===== src/rtl/id_issue_queue.sv =====
// Decode-stage instruction queue between IF and decode. Issues the head entry only
// when it does not read the destination of a load still inside the LOAD_LAT window.
module id_issue_queue #(
    parameter int unsigned XLEN     = 32,
    parameter int unsigned DEPTH    = 4,
    parameter int unsigned LOAD_LAT = 1
) (
    input  logic                   clk,
    input  logic                   rst,
    input  logic                   flush,
    input  logic                   ex_stall,
    input  logic                   in_valid,
    output logic                   in_ready,
    input  logic [XLEN-1:0]        in_pc,
    input  logic [31:0]            in_inst,
    output logic                   out_valid,
    output logic [XLEN-1:0]        out_pc,
    output logic [31:0]            out_inst,
    output logic [4:0]             out_rs1,
    output logic [4:0]             out_rs2,
    output logic [4:0]             out_rd,
    output logic                   stallreq_id,
    output logic [$clog2(DEPTH):0] count
);

    localparam int unsigned PtrW = $clog2(DEPTH);
    localparam logic [PtrW:0] Full = (PtrW + 1)'(DEPTH);

    localparam logic [6:0] OpLoad   = 7'b0000011;
    localparam logic [6:0] OpLui    = 7'b0110111;
    localparam logic [6:0] OpAuipc  = 7'b0010111;
    localparam logic [6:0] OpJal    = 7'b1101111;
    localparam logic [6:0] OpReg    = 7'b0110011;
    localparam logic [6:0] OpStore  = 7'b0100011;
    localparam logic [6:0] OpBranch = 7'b1100011;

    logic [XLEN-1:0] pc_mem   [DEPTH];
    logic [31:0]     inst_mem [DEPTH];

    logic [PtrW-1:0] wr_ptr_q, wr_ptr_d;
    logic [PtrW-1:0] rd_ptr_q, rd_ptr_d;
    logic [PtrW:0]   count_q, count_d;

    logic       trk_v_q  [LOAD_LAT];
    logic       trk_v_d  [LOAD_LAT];
    logic [4:0] trk_rd_q [LOAD_LAT];
    logic [4:0] trk_rd_d [LOAD_LAT];

    logic       empty;
    logic [6:0] opcode;
    logic       use_rs1;
    logic       use_rs2;
    logic       is_load;
    logic       hazard;
    logic       issue;
    logic       enq;

    always_comb begin
        empty    = (count_q == '0);
        out_pc   = empty ? '0 : pc_mem[rd_ptr_q];
        out_inst = empty ? '0 : inst_mem[rd_ptr_q];
        out_rs1  = out_inst[19:15];
        out_rs2  = out_inst[24:20];
        out_rd   = out_inst[11:7];
        opcode   = out_inst[6:0];
        use_rs1  = !((opcode == OpLui) || (opcode == OpAuipc) || (opcode == OpJal));
        use_rs2  = (opcode == OpReg) || (opcode == OpStore) || (opcode == OpBranch);
        is_load  = (opcode == OpLoad);
    end

    always_comb begin
        hazard = 1'b0;
        for (int k = 0; k < int'(LOAD_LAT); k++) begin
            if (trk_v_q[k] &&
                ((use_rs1 && (out_rs1 != 5'd0) && (out_rs1 == trk_rd_q[k])) ||
                 (use_rs2 && (out_rs2 != 5'd0) && (out_rs2 == trk_rd_q[k])))) begin
                hazard = 1'b1;
            end
        end
        hazard = hazard & ~empty;
    end

    always_comb begin
        in_ready    = (count_q != Full);
        count       = count_q;
        out_valid   = ~empty & ~hazard;
        stallreq_id = ~empty & hazard;
        issue       = out_valid & ~ex_stall & ~flush;
        enq         = in_valid & in_ready & ~flush;
    end

    always_comb begin
        wr_ptr_d = wr_ptr_q;
        rd_ptr_d = rd_ptr_q;
        count_d  = count_q;
        if (flush) begin
            wr_ptr_d = '0;
            rd_ptr_d = '0;
            count_d  = '0;
        end else begin
            if (enq) begin
                wr_ptr_d = wr_ptr_q + PtrW'(1);
            end
            if (issue) begin
                rd_ptr_d = rd_ptr_q + PtrW'(1);
            end
            case ({enq, issue})
                2'b10:   count_d = count_q + (PtrW + 1)'(1);
                2'b01:   count_d = count_q - (PtrW + 1)'(1);
                default: count_d = count_q;
            endcase
        end
    end

    // Tracker is a shift line of in-flight loads; a stalled pipeline freezes it.
    always_comb begin
        trk_v_d  = trk_v_q;
        trk_rd_d = trk_rd_q;
        if (!ex_stall) begin
            for (int k = int'(LOAD_LAT) - 1; k > 0; k--) begin
                trk_v_d[k]  = trk_v_q[k-1];
                trk_rd_d[k] = trk_rd_q[k-1];
            end
            trk_v_d[0]  = issue & is_load & (out_rd != 5'd0);
            trk_rd_d[0] = issue ? out_rd : 5'd0;
        end
    end

    always_ff @(posedge clk) begin
        if (rst) begin
            wr_ptr_q <= '0;
            rd_ptr_q <= '0;
            count_q  <= '0;
            for (int k = 0; k < int'(LOAD_LAT); k++) begin
                trk_v_q[k]  <= 1'b0;
                trk_rd_q[k] <= 5'd0;
            end
        end else begin
            wr_ptr_q <= wr_ptr_d;
            rd_ptr_q <= rd_ptr_d;
            count_q  <= count_d;
            trk_v_q  <= trk_v_d;
            trk_rd_q <= trk_rd_d;
        end
    end

    // Payload storage needs no reset; occupancy alone decides what is visible.
    always_ff @(posedge clk) begin
        if (enq) begin
            pc_mem[wr_ptr_q]   <= in_pc;
            inst_mem[wr_ptr_q] <= in_inst;
        end
    end

endmodule

===== config.mk =====
export PLATFORM = asap7
export DESIGN_NAME = id_issue_queue
export DESIGN_NICKNAME = d
export VERILOG_FILES = /design/src/rtl/id_issue_queue.sv
export SDC_FILE = /design/constraint.sdc
export NUM_CORES = 1
export LEC_CHECK = 0
export ABC_AREA = 1
export BUFFER_PORTS_ARGS = -buffer_cell BUFx2_ASAP7_75t_R
export CELL_PAD_IN_SITES_DETAIL_PLACEMENT = 0
export CELL_PAD_IN_SITES_GLOBAL_PLACEMENT = 1
export CORE_MARGIN = 3
export CORE_UTILIZATION = 42
export CORNER = TC
export DETAILED_ROUTE_END_ITERATION = 7
export GPL_ROUTABILITY_DRIVEN = 0
export PLACE_DENSITY_LB_ADDON = 0.1
export SLEW_MARGIN = 20
export SYNTH_ARGS = -nofsm -noshare
export SYNTH_HDL_FRONTEND = slang
export SYNTH_SLANG_ARGS = --single-unit

===== constraint.sdc =====
# times in ps, capacitances in fF
create_clock -name clk -period 358 [get_ports clk]
set_input_delay 89.5 -clock clk [delete_from_list [all_inputs] [get_ports clk]]
set_output_delay 89.5 -clock clk [all_outputs]
set_load 0.5 [all_outputs]

==> impl_metrics.json, run 1 <==
{
  "mappedNetlistNets": 1493,
  "cts-buffers-inserted": 36,
  "fin_crit_sh_pct": 142,
  "grt_start_max_net_pins": 49,
  "die_area_um2": 720,
  "die_w_um": 26.8,
  "critPathKind": "flip-flop to output pin",
  "synth_top_cell_area_share_pct": 43.3,
  "m3RoutedLength_um": 1870,
  "drt-m2-wl_um": 1960,
  "timing.critical_path.from_type": "flip-flop",
  "num-fill-cells": 2278,
  "netlist-cell-type-count": 27,
  "synthesis.instances": 1424,
  "cts.root.buffer_cell": "BUFx4_ASAP7_75t_R",
  "first_pass_grt_wire_length_um": 6620,
  "number_of_rows_in_the_core_area": 76,
  "first_iter_violations": 281,
  "instances_no_fill": 1791,
  "routed-via-count": 12568,
  "leakage_nw": 215,
  "ir_drop_mv": 3.51,
  "worstMarginPinSlew_ps": 120,
  "top_post_synthesis_cells_by_area": "DFFHQNx1_ASAP7_75t_R 43%, AO21x1_ASAP7_75t_R 21%, NOR2x1_ASAP7_75t_R 15%",
  "drt-pass1-iter-count": 4,
  "critical_path.endpoint_type": "output pin",
  "worstPathMaxFanout": 7,
  "max-clock-path-buffers": 3,
  "ys_warns": 1,
  "n_antenna_cell": 0,
  "wl_m4_um": 401,
  "worst-endpoint-arrival_ps": 420,
  "hpwl_detailed_um": 3020,
  "globalRouteTotalUtil_pct": 7.13,
  "clkSlewWorstSetupHoldPaths_ps": 15,
  "fmax_ghz": 1.96,
  "port-buffer-count": 153,
  "period_minus_slack_ps": 509,
  "seq_area_frac_synth_pct": 43.3,
  "violations": "negative setup slack",
  "area_growth_pct": 17.7,
  "drt_wl_total_um": 4440,
  "postSynthAreaPerCell_um2": 0.128,
  "setup_viol": 94,
  "cap_violations": 0,
  "grt_pass1_vias": 11397,
  "totalPowerFinal_mw": 2.36,
  "cellPowerDensity_mw_per_mm2": 11000,
  "clock_latency_ps": 98,
  "ios": 154,
  "final_hold_viol_count": 0,
  "fin_skew_ps": 6.41,
  "synth_largest_area_cell": "DFFHQNx1_ASAP7_75t_R",
  "fraction_of_final_layout_cells_sized_beyond_drive_strength_1_pct": 23.6,
  "pre_cts_ws_ps": -72.6,
  "hold_path.class": "primary input to flip-flop",
  "clock_h_tree_levels": 2,
  "most-common-layout-cells": "445 x AO21x1_ASAP7_75t_R, 305 x NOR2x1_ASAP7_75t_R, 269 x DFFHQNx1_ASAP7_75t_R",
  "clk_sink_count": 271,
  "hold_bufs_inserted_after_cts": 0,
  "global_route.overflow_total": 0,
  "outcome": "finished, violations left",
  "final.setup.worst_slack_ps": -151,
  "nets": 1685,
  "post_drt_wl_per_cell_um": 2.48,
  "required_ps": 269,
  "die_span_in_y_um": 26.8,
  "timing.final.max_slew_violations": 0,
  "detail-route-antenna-nets": 0,
  "layout.cells.most_common": "AO21x1_ASAP7_75t_R",
  "core_area_um2": 427,
  "synth-seq-cells": 271,
  "layout.core_utilization_pct": 50.3,
  "initial_core_utilization_pct": 42.7,
  "max-slew-margin-rel_pct": 62.6,
  "placed_cells": 1700,
  "viasPerCell": 7.02,
  "setup_repair_after_global_routing_missed_its_margin": "yes",
  "drc": 0,
  "holdWs_ps": 15.8,
  "tritoncts": "built",
  "post_synth_instance_area_um2": 182
}
-- per-stage QoR --
step	area, um2	setup TNS (ps)
global route	215	-10149
CTS	211	-8001
detailed placement	199	-2213
global placement	199	-2201
finish	215	-8601
floorplan	183	-127
-- critical path, stage by stage, from the launching register on --
cell and delay, ps:
DFFHQNx3_ASAP7_75t_R 81, BUFx12f_ASAP7_75t_R 32, INVx11_ASAP7_75t_R 12, NOR2x2_ASAP7_75t_R 10, OAI21x1_ASAP7_75t_R 15, AOI21x1_ASAP7_75t_R 16
BUFx3_ASAP7_75t_R 24, XOR2x2_ASAP7_75t_R 33, NOR3x1_ASAP7_75t_R 13, NAND3x1_ASAP7_75t_R 25, NAND2x1_ASAP7_75t_R 15, AOI21x1_ASAP7_75t_R 17
BUFx3_ASAP7_75t_R 23
-- worst paths after layout --
check / startpoint / to / slack (ps) / cells past startpoint
max: flip-flop / out_valid / -151 / 12
min: rst / trk_rd_q[2]$_SDFFE_PP0N_ / 16 / 2
max reg2reg: flip-flop / count[2]$_SDFFE_PP0P_ / -66 / 17
min reg2reg: rd_ptr_q[1]$_SDFFE_PP0P_ / flip-flop / 66 / 1
-- registers in the layout (all words and copies together), names as in the netlist, named ones only --
register  flops
trk_rd_q      5
count         3
trk_v_q       1
pc_mem      128
wr_ptr_q      2
rd_ptr_q      2
inst_mem    128
-- cell families (layout without fill, tap and decap cells) --
| family | Yosys count | after routing | share of synthesized area (%) |
|---|---|---|---|
| AO/OA/AOI/OAI | 568 | 568 | 29.3 |
| AND/OR/NAND/NOR | 407 | 407 | 19.9 |
| buffers and inverters | 168 | 383 | 6.61 |
| flip-flops | 271 | 271 | 43.3 |
| XOR/XNOR | 10 | 10 | 0.888 |
-- Yosys cell counts (all sizes together) --
cell type,n
BUF,123
XOR2,10
DFFHQN,271
OR2,3
NAND3,3
AOI211,2
AND3,8
AOI21,92
AO21,445
AND2,13
NAND2,58
OR4,2
OAI21,27
NOR3,4
NOR2,313
OR3,3
OA21,2
INV,45
-- metal layers --
layer  vias up  global-route usage [%]  share of wire (%)
M1        5100                       -                  -
M2        6806                    17.3                 44
M3         513                    12.4                 42
M4         149                    2.93                9.0
M5           0                    2.43                4.7
M6           0                       0                  0
M7           -                       0                  0
-- timing repair --
item / in CTS / in global routing
setup buffers: 12 / 19
gates resized for setup: 99 / 62
cloned: 1 / 5
endpoints found under the setup margin: 94 / 96
pin swaps: 23 / 25
-- power by group --
part           leakage [nW]  switching [mW]  internal [mW]
logic                   143           0.171          0.238
registers              60.7          0.0994           1.11
clock network          10.5           0.326          0.407
total                   215           0.597           1.76
-- area by class of cell --
class                      count  area [um2]  area share, %
inverter                      45        2.29           1.07
clock inverter                 3       0.219          0.102
sequential                   271        79.1           36.9
timing repair inverter         3       0.335          0.156
tap                          152        4.43           2.07
multi-input combinational    985        92.0           42.9
timing repair buffer         274        28.2           13.1
clock buffer                  58        7.99           3.72
No activity file was read; power rests on OpenSTA's default activity.
==> inputs of run 2 (changes only) <==
Settings changed: CORE_UTILIZATION 42 to 47.
Clock period 358 ps to 580 ps, I/O delays scaled along.
==> impl_metrics.json, run 2 (synthesized netlist as in run 1, its figures left out) <==
{
  "outcome": "finished clean",
  "area_growth_pct": 12.1,
  "ir_drop_mv": 1.78,
  "postPlaceCellArea_um2": 190,
  "num-fill-cells": 2172,
  "clk_sink_count": 271,
  "timing.final.max_slew_violations": 0,
  "critPathKind": "flip-flop to output pin",
  "clock_latency_ps": 98,
  "die_span_in_y_um": 25.7,
  "fin_tns_setup_ps": 0,
  "first_iter_violations": 219,
  "number_of_rows_in_the_core_area": 72,
  "cts-buffers-inserted": 36,
  "timing.critical_path.from_type": "flip-flop",
  "hold_path.class": "flip-flop to flip-flop",
  "die_w_um": 25.7,
  "most-common-layout-cells": "445 x AO21x1_ASAP7_75t_R, 308 x NOR2x1_ASAP7_75t_R, 268 x DFFHQNx1_ASAP7_75t_R",
  "fin_skew_ps": 7.47,
  "cts.root.buffer_cell": "BUFx4_ASAP7_75t_R",
  "worst-endpoint-arrival_ps": 423,
  "core_area_um2": 382,
  "leakage_nw": 189,
  "setup_viol": 0,
  "layout.core_utilization_pct": 53.5,
  "hpwl_detailed_um": 2480,
  "drt-pass1-iter-count": 4,
  "n_antenna_cell": 0,
  "stdcell_area_um2": 204,
  "required_ps": 435,
  "setup_repair_after_global_routing_missed_its_margin": "yes",
  "worst-r2r-cell-count": 18,
  "global_route.overflow_total": 0,
  "instances_no_fill": 1705,
  "reg2reg_slack_ps": 129,
  "clock_h_tree_levels": 2,
  "layout_top_registers": "inst_mem (128), pc_mem (128), trk_rd_q (5)",
  "period_minus_slack_ps": 568,
  "fraction_of_final_layout_cells_sized_beyond_drive_strength_1_pct": 19.3,
  "tritoncts": "built",
  "clkSlewWorstSetupHoldPaths_ps": 15,
  "ios": 154,
  "first_pass_grt_wire_length_um": 6220,
  "initial_core_utilization_pct": 47.7,
  "multi_input_area_um2": 91.6,
  "hold_bufs_inserted_after_cts": 0,
  "wl_m4_um": 400,
  "cp-endpoint": "out_valid",
  "die_area_um2": 660,
  "fin_crit_sh_pct": 97.9,
  "cap_violations": 0,
  "port-buffer-count": 153,
  "post_drt_wl_per_cell_um": 2.49,
  "grt_start_max_net_pins": 130,
  "worstHoldStart": "rd_ptr_q[1]$_SDFFE_PP0P_",
  "pre_cts_ws_ps": 59.0,
  "drt_wl_total_um": 4240,
  "placed_cells": 1613,
  "drc": 0,
  "critical_path.endpoint_type": "output pin",
  "worstPathMaxFanout": 9,
  "globalRouteTotalUtil_pct": 7.26,
  "final.setup.worst_slack_ps": 12.2,
  "viasPerCell": 7.19,
  "fmax_ghz": 1.76,
  "totalPowerFinal_mw": 1.46,
  "drt-m2-wl_um": 1880,
  "max-clock-path-buffers": 3,
  "holdWs_ps": 67.1,
  "nets": 1604,
  "worstMarginPinSlew_ps": 229,
  "routed-via-count": 12252,
  "ff_latch_area_um2": 79.1,
  "final_hold_viol_count": 0,
  "detail-route-antenna-nets": 0,
  "cellPowerDensity_mw_per_mm2": 7120,
  "max-slew-margin-rel_pct": 28.3,
  "layout.cells.most_common": "AO21x1_ASAP7_75t_R",
  "grt_pass1_vias": 11002,
  "m3RoutedLength_um": 1730,
  "critical_path.reg2reg.endpoint": "count[0]$_SDFFE_PP0P_"
}
-- run 2: routing by layer --
layer	vias to the layer above	GRT usage [%]	part of all wire [%]
M2	6636	17.4	44
M5	6	2.60	5.2
M4	145	3.30	9.4
M1	4942	-	-
M3	523	12.4	41
M7	-	0	0
M6	0	0	0
-- run 2: worst min-delay path by stage --
stage	to	slack (ps)	depth (start not counted)
after floorplan	flip-flop	66	1
after global placement	flip-flop	67	1
after detailed placement	flip-flop	68	1
after CTS	trk_v_q$_SDFFE_PP0N_	65	2
after global routing	inst_mem[1][16]$_DFFE_PP_	63	2
final	flip-flop	67	1
-- run 2: final cells by class --
type	instances	area share (%)
Tap cell	144	2.05
Clock inverter	5	0.178
Timing Repair Buffer	193	8.84
Clock buffer	59	4.07
Inverter	45	1.07
Multi-Input combinational cell	985	44.8
Sequential cell	271	38.7
Timing Repair inverter	3	0.271
-- run 2: repair_timing --
action	4_1_cts	5_1_grt
gates cloned	3	6
setup buffers	6	11
gates resized for setup	17	18
pin swaps	2	24
setup endpoints to repair	10	8
hold endpoints to repair	0	0
-- run 2: worst max-delay path, cell delays in order, from the launching register on --
cell                  delay (ps)
DFFHQNx3_ASAP7_75t_R          77
BUFx6f_ASAP7_75t_R            28
BUFx10_ASAP7_75t_R            28
OR2x2_ASAP7_75t_R             26
AOI21x1_ASAP7_75t_R           13
OAI21x1_ASAP7_75t_R           15
NOR2x1_ASAP7_75t_R            19
AND2x2_ASAP7_75t_R            25
OAI21x1_ASAP7_75t_R           14
NAND3x1_ASAP7_75t_R           23
NAND2x1_ASAP7_75t_R           14
AOI21x1_ASAP7_75t_R           16
BUFx3_ASAP7_75t_R             21
-- run 2: where the power goes --
part / leakage [nW] / internal (mW) / switching [mW]
Combinational: 117 / 0.137 / 0.102
Sequential: 60.7 / 0.688 / 0.0603
Clock: 11.1 / 0.264 / 0.205
==> inputs of run 3 (changes only) <==
Settings changed: CORE_UTILIZATION 47 to 35, HOLD_SLACK_MARGIN set to 15.0, MAX_ROUTING_LAYER set to M5.
==> impl_metrics.json, run 3 (synthesized netlist as in run 1, its figures left out) <==
{
  "outcome": "finished clean",
  "ir_drop_mv": 2.16,
  "critPathKind": "flip-flop to output pin",
  "critical_path.endpoint_type": "output pin",
  "port-buffer-count": 153,
  "number_of_rows_in_the_core_area": 83,
  "max-clock-path-buffers": 3,
  "core_area_um2": 511,
  "fin_skew_ps": 8.37,
  "die_span_in_y_um": 28.8,
  "instances_no_fill": 1683,
  "grt_pass1_vias": 10831,
  "drt_wl_total_um": 4400,
  "nets": 1577,
  "period_minus_slack_ps": 569,
  "global_route.overflow_total": 0,
  "worstMarginPinSlew_ps": 184,
  "fin_tns_setup_ps": 0,
  "globalRouteTotalUtil_pct": 7.94,
  "seq_power_share_pct": 52.3,
  "die_area_um2": 831,
  "power.switching_uw": 362,
  "hold_path.class": "flip-flop to flip-flop",
  "timing.final.max_slew_violations": 0,
  "max-slew-margin-rel_pct": 42.4,
  "leakage_nw": 188,
  "post_drt_wl_per_cell_um": 2.61,
  "viasPerCell": 7.06,
  "drt-pass1-iter-count": 4,
  "multi_input_area_um2": 91.5,
  "cts-buffers-inserted": 17,
  "drc": 0,
  "final.setup.worst_slack_ps": 11.0,
  "first_pass_grt_wire_length_um": 6450,
  "clkSlewWorstSetupHoldPaths_ps": 16,
  "cap_violations": 0,
  "pwr-share-clk_pct": 30.9,
  "comb_power_share_pct": 16.9,
  "drt-m2-wl_um": 1960,
  "grt_start_max_net_pins": 129,
  "placed_cells": 1636,
  "n_antenna_cell": 0,
  "worst-endpoint-arrival_ps": 424,
  "postPlaceCellArea_um2": 191,
  "detail-route-antenna-nets": 0,
  "pre_cts_ws_ps": 69.1,
  "cellPowerDensity_mw_per_mm2": 7050,
  "worstPathMaxFanout": 33,
  "clk_sink_count": 271,
  "totalPowerFinal_mw": 1.43,
  "final_hold_viol_count": 0,
  "die_w_um": 28.8,
  "ios": 154,
  "fraction_of_final_layout_cells_sized_beyond_drive_strength_1_pct": 16.7,
  "fmax_ghz": 1.76,
  "first_iter_violations": 227,
  "timing.critical_path.from_type": "flip-flop",
  "stdcell_area_um2": 203,
  "clock_latency_ps": 88,
  "required_ps": 435,
  "internal-power_mw": 1.07,
  "ff_latch_area_um2": 79.1,
  "layout.cells.most_common": "AO21x1_ASAP7_75t_R",
  "swShare_pct": 25.3,
  "initial_core_utilization_pct": 35.7,
  "fin_crit_sh_pct": 98.1,
  "cts.root.buffer_cell": "BUFx8_ASAP7_75t_R",
  "clock_h_tree_levels": 1,
  "area_growth_pct": 11.2,
  "setup_viol": 0,
  "most-common-layout-cells": "445 x AO21x1_ASAP7_75t_R, 309 x NOR2x1_ASAP7_75t_R, 269 x DFFHQNx1_ASAP7_75t_R",
  "tritoncts": "built",
  "routed-via-count": 11874,
  "wl_m4_um": 352,
  "hpwl_detailed_um": 2670,
  "layout_top_registers": "inst_mem (128), pc_mem (128), trk_rd_q (5)",
  "num-fill-cells": 2577,
  "m3RoutedLength_um": 1870
}
[run 3: cell types whose count changed in the layout (fill, tap and decap cells not counted), moves of 4 or more]
cell / delta
BUFx3_ASAP7_75t_R: -9
BUFx8_ASAP7_75t_R: -29
INVx3_ASAP7_75t_R: -6
BUFx4_ASAP7_75t_R: -5
BUFx2_ASAP7_75t_R: -8
BUFx24_ASAP7_75t_R: +4
BUFx4f_ASAP7_75t_R: -8
BUFx16f_ASAP7_75t_R: +11
[run 3: worst max-delay path: stages, from the launching register on]
cell	delay (ps)
DFFHQNx3_ASAP7_75t_R	82
BUFx6f_ASAP7_75t_R	35
OAI21x1_ASAP7_75t_R	22
NOR2x1_ASAP7_75t_R	20
NOR2x1_ASAP7_75t_R	23
OAI21x1_ASAP7_75t_R	14
NAND2x1_ASAP7_75t_R	23
NOR3x1_ASAP7_75t_R	18
NAND3x1_ASAP7_75t_R	21
NAND2x1_ASAP7_75t_R	14
AOI21x1_ASAP7_75t_R	18
BUFx3_ASAP7_75t_R	23
[run 3: power groups by stage]
stage / registers [mW] / clock network (mW) / logic, mW
floorplan: 0.759 / 0 / 0.205
global route: 0.750 / 0.466 / 0.256
finish: 0.747 / 0.441 / 0.241
CTS: 0.747 / 0.451 / 0.239
global placement: 0.765 / 0 / 0.235
detailed placement: 0.764 / 0 / 0.237
[run 3: layout make-up]
class | instances | share of cell area [%]
multi-input combinational | 985 | 45.1
sequential | 271 | 39.0
clock inverter | 1 | 0.0719
timing repair buffer | 185 | 8.90
inverter | 45 | 1.07
timing repair inverter | 3 | 0.173
tap | 166 | 2.39
clock buffer | 27 | 3.29
[run 3: path summary, 6_finish.rpt]
path                                          startpoint                    end  slack, ps  cells after the start
worst max-delay path                           flip-flop              out_valid         11                     11
worst min register to register  rd_ptr_q[1]$_SDFFE_PP0P_              flip-flop         65                      1
worst max register to register                 flip-flop  count[2]$_SDFFE_PP0P_        137                     16
worst min-delay path            rd_ptr_q[1]$_SDFFE_PP0P_              flip-flop         65                      1
[run 3: routing by layer]
metal	GRT usage [%]	part of all wire [%]	up-vias
M1	-	-	4870
M2	14.6	45	6462
M3	11.1	42	423
M4	2.37	8.0	119
M5	1.84	5.0	0
M6	-	0	0
M7	-	0	-
[run 3: what timing repair did]
action	4_1_cts	5_1_grt
gates resized for setup	16	13
hold endpoints to repair	0	0
cloned	2	4
setup endpoints to repair	4	1
setup buffers	5	3
hold buffers	0	0
pin swaps	1	14
[run 3: through the flow]
step / utilization [%] / hold slack, ps
global placement: 37.3 / 67.1
CTS: 38.9 / 65.9
detailed placement: 37.3 / 67.2
finish: 39.7 / 65.5
floorplan: - / 66.2
global route: 39.7 / 66.3
